File: src/rtl/regfile_write_arbiter.sv
// Two-requester write-port arbiter for the register file: mem has fixed priority,
// alu is promoted after STARVE_LIMIT starved cycles. Optional RF_WRITE_COUNT_EN adds commit_count.
module regfile_write_arbiter #(
    parameter int STARVE_LIMIT = 4,
    parameter int CNT_W        = 4
) (
    input  logic        clk,
    input  logic        rst,
    input  logic        stall,
    input  logic        mem_valid,
    output logic        mem_ready,
    input  logic [4:0]  mem_reg,
    input  logic [31:0] mem_data,
    input  logic        alu_valid,
    output logic        alu_ready,
    input  logic [4:0]  alu_reg,
    input  logic [31:0] alu_data,
    output logic        regwrite,
    output logic [4:0]  write_register,
    output logic [31:0] write_data,
`ifdef RF_WRITE_COUNT_EN
    output logic [31:0] commit_count,
`endif
    output logic        alu_promoted
);

    typedef enum logic {PRIO_MEM, PRIO_ALU} state_t;

    state_t           state, state_nxt;
    logic [CNT_W-1:0] cnt, cnt_nxt;
    logic             mem_xfer, alu_xfer, alu_wait;

    always_comb begin
        mem_ready = 1'b0;
        alu_ready = 1'b0;
        if (!rst && !stall) begin
            case (state)
                PRIO_MEM: begin
                    mem_ready = mem_valid;
                    alu_ready = alu_valid & ~mem_valid;
                end
                default: begin
                    alu_ready = alu_valid;
                    mem_ready = mem_valid & ~alu_valid;
                end
            endcase
        end
    end

    assign mem_xfer     = mem_valid & mem_ready;
    assign alu_xfer     = alu_valid & alu_ready;
    assign alu_wait     = alu_valid & ~alu_ready;
    assign alu_promoted = (state == PRIO_ALU);

    // Promotion happens on the same edge the count would reach the limit,
    // so the counter is cleared as PRIO_ALU is entered.
    always_comb begin
        state_nxt = state;
        cnt_nxt   = cnt;
        case (state)
            PRIO_MEM: begin
                if (alu_wait) begin
                    if (cnt >= CNT_W'(STARVE_LIMIT - 1)) begin
                        state_nxt = PRIO_ALU;
                        cnt_nxt   = '0;
                    end else begin
                        cnt_nxt = cnt + CNT_W'(1);
                    end
                end else begin
                    cnt_nxt = '0;
                end
            end
            default: begin
                cnt_nxt = '0;
                if (alu_xfer || !alu_valid) state_nxt = PRIO_MEM;
            end
        endcase
    end

    always_ff @(posedge clk) begin
        if (rst) begin
            state <= PRIO_MEM;
            cnt   <= '0;
        end else begin
            state <= state_nxt;
            cnt   <= cnt_nxt;
        end
    end

    always_ff @(posedge clk) begin
        if (rst) begin
            regwrite       <= 1'b0;
            write_register <= '0;
            write_data     <= '0;
        end else if (mem_xfer) begin
            regwrite       <= (mem_reg != 5'd0);
            write_register <= mem_reg;
            write_data     <= mem_data;
        end else if (alu_xfer) begin
            regwrite       <= (alu_reg != 5'd0);
            write_register <= alu_reg;
            write_data     <= alu_data;
        end else begin
            regwrite <= 1'b0;
        end
    end

`ifdef RF_WRITE_COUNT_EN
    always_ff @(posedge clk) begin
        if (rst)
            commit_count <= '0;
        else if ((mem_xfer && mem_reg != 5'd0) || (alu_xfer && alu_reg != 5'd0))
            commit_count <= commit_count + 32'd1;
    end
`endif

endmodule

File: config.mk
export PLATFORM = asap7
export DESIGN_NAME = regfile_write_arbiter
export DESIGN_NICKNAME = d
export VERILOG_FILES = /design/src/rtl/regfile_write_arbiter.sv
export SDC_FILE = /design/constraint.sdc
export NUM_CORES = 1
export LEC_CHECK = 0
export ABC_CLOCK_PERIOD_IN_PS = 248
export BUFFER_PORTS_ARGS = -buffer_cell BUFx4_ASAP7_75t_R
export CAP_MARGIN = 10
export CORE_MARGIN = 1
export CORE_UTILIZATION = 49
export CORNER = TC
export CTS_CLUSTER_DIAMETER = 50
export DETAILED_ROUTE_END_ITERATION = 12
export HOLD_SLACK_MARGIN = 8.0
export PLACE_DENSITY = 0.8
export SYNTH_ARGS = -nofsm -noshare
export SYNTH_HDL_FRONTEND = slang
export SYNTH_SLANG_ARGS = --single-unit
File: constraint.sdc
# times in ps, capacitances in fF
create_clock -name clk -period 248 [get_ports clk]
set_input_delay 24.8 -clock clk [delete_from_list [all_inputs] [get_ports clk]]
set_output_delay 24.8 -clock clk [all_outputs]
set_load 1 [all_outputs]
==> impl_metrics.toml, run 1 <==
[final_layout]
fin_cells = 475
antenna_cells = 0
area_growth_pct = 43.0
drive_above_1_share_pct = 45.3
nets = 493
post-route-util_pct = 72.2
design_area_um2 = 48.0

[sta]
finalMaxSlewViolations = 0
finalCriticalPeriod_ps = 235
fmax_mhz = 4250
finClkSkew_ps = 5.73
rsz0062_at_grt = "false"
finalCritPeriodShare_pct = 94.9
max_slew_margin_pct = 71.8
tightest_slew_ps = 90.3
hold_violations = 0
holdWs_ps = 10.7
fin_tns_setup_ps = 0
finalSetupViolations = 0

[drt]
drt_iter0_drc = 57
wl_um = 828
viasPerCell = 6.41
drt-wirelength-per-cell_um = 1.74
drc = 0
firstDrtPassIters = 2
num_vias = 3044
postRouteAntennaNets = 0

[grt]
grt_pass1_vias = 2870
grt_use_total_pct = 9.07
grt_pass1_wl_um = 1270
grt_max_degree = 49
grt_overflow = 0

[setup_path]
crit_type = "reg2out"
endpoint_kind = "primary output"
slowest_delay_ps = 70
worst_r2r_path_depth = 5
path_cells = "INVx2 -> OA211x2 -> BUFx4"
cp_slowest_cell = "DFFHQNx1"
cp.depth = 3
cp_top_family = "flip-flops"
worstPathArrival_ps = 211
crit_fanout = 4
cp.required_ps = 223
setup.worst_path.start_class = "register"
worst-path-buf-inv = 2

[synthesis]
ys_types = 23
ys_ff_latch = 43
synth.avg_cell_area_um2 = 0.119
synth_cells = 283
netlist_area_um2 = 33.6
ys_seq_area_share_pct = 37.4
ys_warn_count = 1

[place]
numPortBuffers = 119
dpl-instance-area_um2 = 45.7
gp_congestion = 0.533
hpwl_um = 583
dp_cells = 444

[clock_tree]
cts_tree = "done"
clock_sinks = 43
htreeDepth = 2
clkSlewWorstSetupHoldPaths_ps = 42
cts-root-buf = "BUFx2"
clock_latency_ps = 56
cts_buffer_depth = 2
cts_made_buffers = 5

[power_and_ir_drop]
p_comb_share_pct = 28.7
seq_power_share_pct = 50.0
internal_power_mw = 0.328
switchingPower_mw = 0.129
cellPowerDensity_nw_per_um2 = 9520
swShare_pct = 28.2
clock_power_share_pct = 21.3
peakVddDrop_mv = 2.38
p_leak_nw = 44.5

[floorplan]
die_x_um = 10.3
rows = 30
core_um2 = 66.5
die_h_um = 10.3
initial_core_util_pct = 50.5
dieArea_um2 = 106
top_level_ports = 120

[flow_run]
maxCapViolations = 0

[status]
status = "finished clean"

[min_path]
min_path_cells = 3
hp-class = "in2reg"
## final timing paths
check	start	endpoint	slack (ps)
worst max-delay path	alu_promoted$_SDFF_PP0_	alu_ready	13
worst min-delay path	alu_reg[2]	write_register[2]$_SDFFE_PP0P_	11
worst max register to register	alu_promoted$_SDFF_PP0_	write_data[13]$_SDFFE_PP0P_	25
worst min register to register	write_data[4]$_SDFFE_PP0P_	write_data[4]$_SDFFE_PP0P_	65
## per-layer routing
metal | global-route usage (%) | up-vias | wire length [µm]
M1 | - | 1239 | -
M2 | 18.8 | 1509 | 290
M3 | 16.2 | 227 | 373
M4 | 4.68 | 69 | 98
M5 | 5.26 | 0 | 65
M6 | 0 | 0 | 0
M7 | 0 | - | 0
## tightest hold or removal path, stage by stage
cell	delay [ps]
BUFx4	22
OR3x1	25
AND4x1	16
## cells by family (layout without fill, tap and decap cells)
logic type	Yosys count	in the layout	synth area share (%)
AND/OR/NAND/NOR	157	157	45.1
buffers and inverters	72	203	14.2
flip-flops	43	43	37.4
AO/OA/AOI/OAI	9	9	2.78
other	1	2	0.130
XOR/XNOR	1	1	0.478
## power groups by stage
stage	Sequential, mW	Clock (mW)	Combinational, mW
after floorplan	0.237	0	0.0688
after global placement	0.238	0	0.124
after detailed placement	0.238	0	0.125
after CTS	0.229	0.0985	0.126
after global routing	0.229	0.104	0.137
final	0.229	0.0972	0.131
## stage by stage
step / total power [mW] / setup WS (ps)
after floorplan: 0.305 / 24.5
after CTS: 0.453 / 3.42
after detailed placement: 0.362 / 21.3
after global routing: 0.470 / 5.14
final: 0.457 / 12.7
after global placement: 0.362 / 23.1
## timing repair
action,CTS,global route
endpoints found under the hold margin,3,18
setup buffers,1,1
hold buffers,4,18
gates resized for setup,0,0
pin swaps,0,1
setup endpoints to repair,1,1
## flip-flops by register name (all words and copies together), names as in the netlist
signal          flops
alu_promoted        1
cnt                 4
regwrite            1
write_data         32
write_register      5
## Yosys cell counts
master | instances | share of area (%)
AND2x2 | 1 | 0.26
AND3x1 | 4 | 1.0
AND4x1 | 16 | 4.9
AND4x2 | 20 | 7.0
AO21x1 | 4 | 1.0
AOI21x1 | 1 | 0.35
BUFx12f | 3 | 2.3
BUFx2 | 18 | 3.9
BUFx3 | 7 | 1.8
BUFx6f | 1 | 0.43
DFFHQNx1 | 43 | 37
INVx1 | 42 | 5.5
INVx2 | 1 | 0.17
NAND2x1 | 37 | 9.6
NOR2x1 | 2 | 0.52
OA211x2 | 3 | 1.0
OAI21x1 | 1 | 0.35
OR2x2 | 1 | 0.26
OR3x1 | 38 | 9.9
OR4x1 | 36 | 11
OR5x1 | 2 | 0.70
TIELOx1 | 1 | 0.13
XOR2x2 | 1 | 0.48
## placed cells by master (no fill, tap or decap), types with 2 or more instances in the layout
cell / count
AND3x1: 4
AND4x1: 16
AND4x2: 20
AO21x1: 3
BUFx2: 28
BUFx3: 8
BUFx4: 119
BUFx6f: 3
DFFHQNx1: 43
INVx1: 42
INVx3: 2
NAND2x1: 37
NOR2x1: 2
OA211x2: 3
OR3x1: 38
OR4x1: 36
OR5x1: 2
TIELOx1: 2
## final cells by class
class / count / area [µm²]
fill: 376 / 18.5
multi-input combinational: 167 / 16.2
timing repair buffer: 152 / 14.9
sequential: 43 / 12.5
inverter: 43 / 1.90
tap: 60 / 1.75
clock buffer: 6 / 0.437
clock inverter: 2 / 0.146
tie: 2 / 0.0875
Power figures use the tool's default switching activity.
==> inputs of run 2 (changes only) <==
--- a/config.mk
+++ b/config.mk
@@ -9,12 +9,12 @@
 export BUFFER_PORTS_ARGS = -buffer_cell BUFx4_ASAP7_75t_R
 export CAP_MARGIN = 10
 export CORE_MARGIN = 1
-export CORE_UTILIZATION = 49
+export CORE_UTILIZATION = 40
 export CORNER = TC
 export CTS_CLUSTER_DIAMETER = 50
 export DETAILED_ROUTE_END_ITERATION = 12
 export HOLD_SLACK_MARGIN = 8.0
-export PLACE_DENSITY = 0.8
+export PLACE_DENSITY = 0.68
 export SYNTH_ARGS = -nofsm -noshare
 export SYNTH_HDL_FRONTEND = slang
 export SYNTH_SLANG_ARGS = --single-unit
==> run 2 against run 1 <==
- sequential power about the same
- clock skew down 1.0 ps
- clock-buffer cell count unchanged
- cell area down 2.8%
- non-clock buffer count down 19
- first-iteration DRC count up 65%
- critical path type unchanged
- largest cell class unchanged
- highest routed layer unchanged
==> impl_metrics.toml, run 2 (synthesized netlist as in run 1, its figures left out) <==
[clock_tree]
cts_tree = "done"
clock_sinks = 43
clkSlewWorstSetupHoldPaths_ps = 37
htreeDepth = 2
cts_made_buffers = 5
cts_buffer_depth = 2
cts_resized = 0
clock_latency_ps = 54
cts-root-buf = "BUFx2"

[final_layout]
area_growth_pct = 38.9
largest_register = "write_data"
reg_top3 = "write_data x32, write_register x5, cnt x4"
mostFrequentLayoutCells = "BUFx4 (119), DFFHQNx1 (43), INVx1 (42), OR3x1 (38), NAND2x1 (37)"
nets = 474
largest_reg_flops = 32
final_common_cell = "BUFx4"
drive_above_1_share_pct = 42.4
antenna_cells = 0

[power_and_ir_drop]
power_mw = 0.442
peakVddDrop_mv = 2.14
seq_power_share_pct = 51.7
cellPowerDensity_nw_per_um2 = 9470
p_leak_nw = 43.1
p_comb_share_pct = 28.6
swShare_pct = 27.2
switchingPower_mw = 0.120
internal_power_mw = 0.321
clock_power_share_pct = 19.7

[grt]
busiest_layer = "M2"
grt_use_total_pct = 8.01
grt.m4_usage_pct = 4.25
grt_pass1_wl_um = 1300
grt_overflow = 0
grt_max_degree = 47
grt_pass1_vias = 2889
grt_util_m3_pct = 14.7
grtUsagem2_pct = 17.0

[setup_path]
crit_type = "reg2out"
cp_slowest_cell = "DFFHQNx1"
setup.worst_path.start_class = "register"
path_cells = "BUFx3 -> INVx2 -> OA211x2 -> BUFx4"
worstPathArrival_ps = 212
endpoint_kind = "primary output"
cp.required_ps = 223
slowest_delay_ps = 60
crit_fanout = 4

[drt]
viasPerCell = 6.43
firstDrtPassIters = 3
drt-wirelength-per-cell_um = 1.77
drc = 0
wl_um = 815
postRouteAntennaNets = 0
drt_iter0_drc = 94
num_vias = 2957

[sta]
finalMaxSlewViolations = 0
finClkSkew_ps = 4.69
finalSetupViolations = 0
finalCriticalPeriod_ps = 237
rsz0062_at_grt = "false"
tightest_slew_ps = 95.4
fmax_mhz = 4230
finalCritPeriodShare_pct = 95.4
hold_violations = 0
max_slew_margin_pct = 70.2
fin_tns_setup_ps = 0

[place]
gp_congestion = 0.531
hpwl_um = 597
numPortBuffers = 119

[floorplan]
core_um2 = 81.3
initial_core_util_pct = 41.3
top_level_ports = 120
dieArea_um2 = 125
die_h_um = 11.2
rows = 33
die_x_um = 11.2

[min_path]
hp-class = "in2reg"

[flow_run]
maxCapViolations = 0

[status]
status = "finished clean"
run 2: cell count changes in the layout (fill, tap and decap cells not counted), sizes merged:
cell | previous run | this run
INV | 45 | 43
BUF | 158 | 139
run 2: worst paths after layout:
kind,startpoint,to,slack [ps],cells after the start
setup / recovery,alu_promoted$_SDFF_PP0_,alu_ready,11,4
hold / removal,alu_valid,cnt[1]$_SDFF_PP0_,9,3
setup reg to reg,alu_promoted$_SDFF_PP0_,write_data[17]$_SDFFE_PP0P_,21,4
hold reg to reg,cnt[0]$_SDFF_PP0_,cnt[0]$_SDFF_PP0_,63,1
run 2: metal layers:
layer / routed length, µm / share of wire (%)
M6: 0 / 0
M2: 303 / 37
M5: 53 / 6.5
M4: 110 / 13
M7: 0 / 0
M3: 346 / 42
run 2: power groups by stage:
| stage | combinational (mW) | clock, mW | sequential, mW |
|---|---|---|---|
| floorplan | 0.0688 | 0 | 0.237 |
| global placement | 0.125 | 0 | 0.238 |
| detailed placement | 0.125 | 0 | 0.238 |
| CTS | 0.127 | 0.0885 | 0.229 |
| global route | 0.132 | 0.0937 | 0.229 |
| finish | 0.126 | 0.0870 | 0.228 |
run 2: cell type report:
type | count | area (µm²)
fill | 472 | 34.7
multi-input combinational | 167 | 16.2
timing repair buffer | 133 | 13.5
sequential | 43 | 12.5
tap | 66 | 1.92
inverter | 43 | 1.90
clock buffer | 6 | 0.437
tie | 2 | 0.0875
run 2: stage by stage:
| stage | instance area (µm²) | util (%) | cells | hold WS (ps) | setup WS [ps] |
|---|---|---|---|---|---|
| floorplan | 33.6 | - | 284 | 19.5 | 24.5 |
| CTS | 46.7 | 57.5 | 461 | 8.12 | 6.65 |
| global route | 46.6 | 57.3 | 460 | 9.46 | 2.86 |
| detailed placement | 45.9 | 56.4 | 450 | 47.0 | 21.0 |
| finish | 46.6 | 57.3 | 460 | 9.32 | 11.3 |
| global placement | 45.9 | 56.4 | 450 | 46.0 | 23.4 |
run 2: what timing repair did:
item | 4_1_cts | 5_1_grt
hold buffers | 3 | 0
pin swaps | 0 | 0
setup endpoints to repair | 1 | 1
endpoints found under the hold margin | 1 | 0
setup buffers | 2 | 0
cloned | 0 | 0
run 2: critical path, delay by kind of cell (launching register included):
| family | cells | cell delay (ps) |
|---|---|---|
| buffers and inverters | 3 | 60 |
| AO/OA/AOI/OAI | 1 | 37 |
| flip-flops | 1 | 60 |
==> inputs of run 3 (changes only) <==
--- a/config.mk
+++ b/config.mk
@@ -8,6 +8,7 @@
 export ABC_CLOCK_PERIOD_IN_PS = 248
 export BUFFER_PORTS_ARGS = -buffer_cell BUFx4_ASAP7_75t_R
 export CAP_MARGIN = 10
+export CORE_ASPECT_RATIO = 0.7
 export CORE_MARGIN = 1
 export CORE_UTILIZATION = 40
 export CORNER = TC
==> run 3 against run 2 <==
- first-iteration DRC count is 41% lower
- fmax is 0.92% lower
- routed wire length grew 0.98%
- critical path type unchanged
- critical endpoint unchanged
- largest cell class unchanged
- largest power group unchanged
==> impl_metrics.toml, run 3 (synthesized netlist as in run 1, its figures left out) <==
[sta]
tightest_slew_ps = 90.6
fin_tns_setup_ps = 0
finalSetupViolations = 0
finClkSkew_ps = 3.10
finalCriticalPeriod_ps = 239
finalMaxSlewViolations = 0
finalCritPeriodShare_pct = 96.3
rsz0062_at_grt = "false"
hold_violations = 0
fmax_mhz = 4190
max_slew_margin_pct = 71.7

[setup_path]
worst_r2r_path_depth = 6
endpoint_kind = "primary output"
worstPathArrival_ps = 214
cp.required_ps = 223
crit_type = "reg2out"
setup.worst_path.start_class = "register"
r2r_setup_slack_ps = 21
crit_fanout = 4
r2r-start = "alu_promoted$_SDFF_PP0_"
rr_endpoint = "write_data[8]$_SDFFE_PP0P_"

[min_path]
hp-class = "in2reg"
hold_start = "alu_valid"
min_path_cells = 3
holdPathEnd = "cnt[1]$_SDFF_PP0_"

[final_layout]
largest_register = "write_data"
nets = 474
nFillCells = 454
final_common_cell = "BUFx4"
mostFrequentLayoutCells = "BUFx4 (124), DFFHQNx1 (43), INVx1 (42), OR3x1 (38), NAND2x1 (37)"
post-route-util_pct = 56.5
antenna_cells = 0
fin_cells = 450
reg_top3 = "write_data x32, write_register x5, cnt x4"
largest_reg_flops = 32
area_growth_pct = 38.8
drive_above_1_share_pct = 42.4

[drt]
drc = 0
viasPerCell = 6.48
wl_um = 823
postRouteAntennaNets = 0
drt_iter0_drc = 55
drt-wirelength-per-cell_um = 1.83
firstDrtPassIters = 3
num_vias = 2916

[floorplan]
top_level_ports = 120
dieArea_um2 = 125
initial_core_util_pct = 40.7
die_x_um = 12.9
die_h_um = 9.66
rows = 28
core_um2 = 82.5

[clock_tree]
cts-root-buf = "BUFx4"
clock_latency_ps = 55
cts_made_buffers = 5
cts_buffer_depth = 2
clkSlewWorstSetupHoldPaths_ps = 24
clock_sinks = 43
cts_tree = "done"
htreeDepth = 2

[power_and_ir_drop]
cellPowerDensity_nw_per_um2 = 9830
p_leak_nw = 43.6
peakVddDrop_mv = 4.07

[place]
numPortBuffers = 119
gp_congestion = 0.527
dp_cells = 440
hpwl_um = 609

[status]
status = "finished clean"

[grt]
grt_pass1_wl_um = 1280
grt_pass1_vias = 2876
grt_max_degree = 43
grt_overflow = 0
grt_use_total_pct = 7.98

[flow_run]
maxCapViolations = 0
-- run 3: cell types whose count changed in the layout (fill, tap and decap cells not counted) --
cell    delta
BUFx4      +5
BUFx2      -5
BUFx10     +1
BUFx3      -1
-- run 3: area by class of cell --
type                    count  area [µm²]  area share [%]
repair buffers            133        13.6            29.2
multi-input cells         167        16.2            34.9
tie cells                   2      0.0875           0.188
flip-flops and latches     43        12.5            26.9
well taps                  56        1.63            3.50
inverters                  43        1.90            4.07
clock buffers               6       0.583            1.25
-- run 3: worst max-delay path: stages, from the launching register on --
cell and delay, ps:
DFFHQNx1 57, BUFx3 23, INVx2 9, OA211x2 38, BUFx4 31
-- run 3: how the worst max path moves through the flow --
stage	from	endpoint	slack [ps]	cells after the start
floorplan	alu_promoted$_SDFF_PP0_	write_data[10]$_SDFFE_PP0P_	25	6
global placement	rst	write_data[9]$_SDFFE_PP0P_	24	6
detailed placement	rst	write_data[8]$_SDFFE_PP0P_	21	6
CTS	alu_promoted$_SDFF_PP0_	mem_ready	5	3
global route	alu_promoted$_SDFF_PP0_	mem_ready	3	3
finish	alu_promoted$_SDFF_PP0_	alu_ready	9	4
-- run 3: power breakdown --
group	switching [mW]	internal, mW
clock network	0.0610	0.0408
registers	0.00885	0.220
logic	0.0495	0.0774
total	0.119	0.339
-- run 3: routing by layer --
metal	vias to the layer above	wire length [µm]	GRT usage (%)
M7	-	0	0
M6	0	0	0
M5	0	41	2.56
M4	58	123	4.83
M3	199	340	14.1
M2	1460	318	17.8
M1	1199	-	-
-- run 3: stage by stage --
step / hold WS (ps) / total power, mW / instance area, µm² / setup WS [ps]
after global routing: 12.6 / 0.472 / 46.6 / 2.72
after floorplan: 19.5 / 0.305 / 33.6 / 24.5
after CTS: 12.4 / 0.460 / 46.5 / 5.19
after global placement: 46.4 / 0.363 / 45.7 / 23.5
after detailed placement: 46.1 / 0.363 / 45.7 / 20.9
final: 12.0 / 0.458 / 46.6 / 9.14
-- run 3: what timing repair did --
action	in CTS	in global routing
hold buffers	3	0
setup buffers	1	0
hold endpoints to repair	1	0
gates resized for setup	0	1
endpoints found under the setup margin	1	1
cloned	0	0
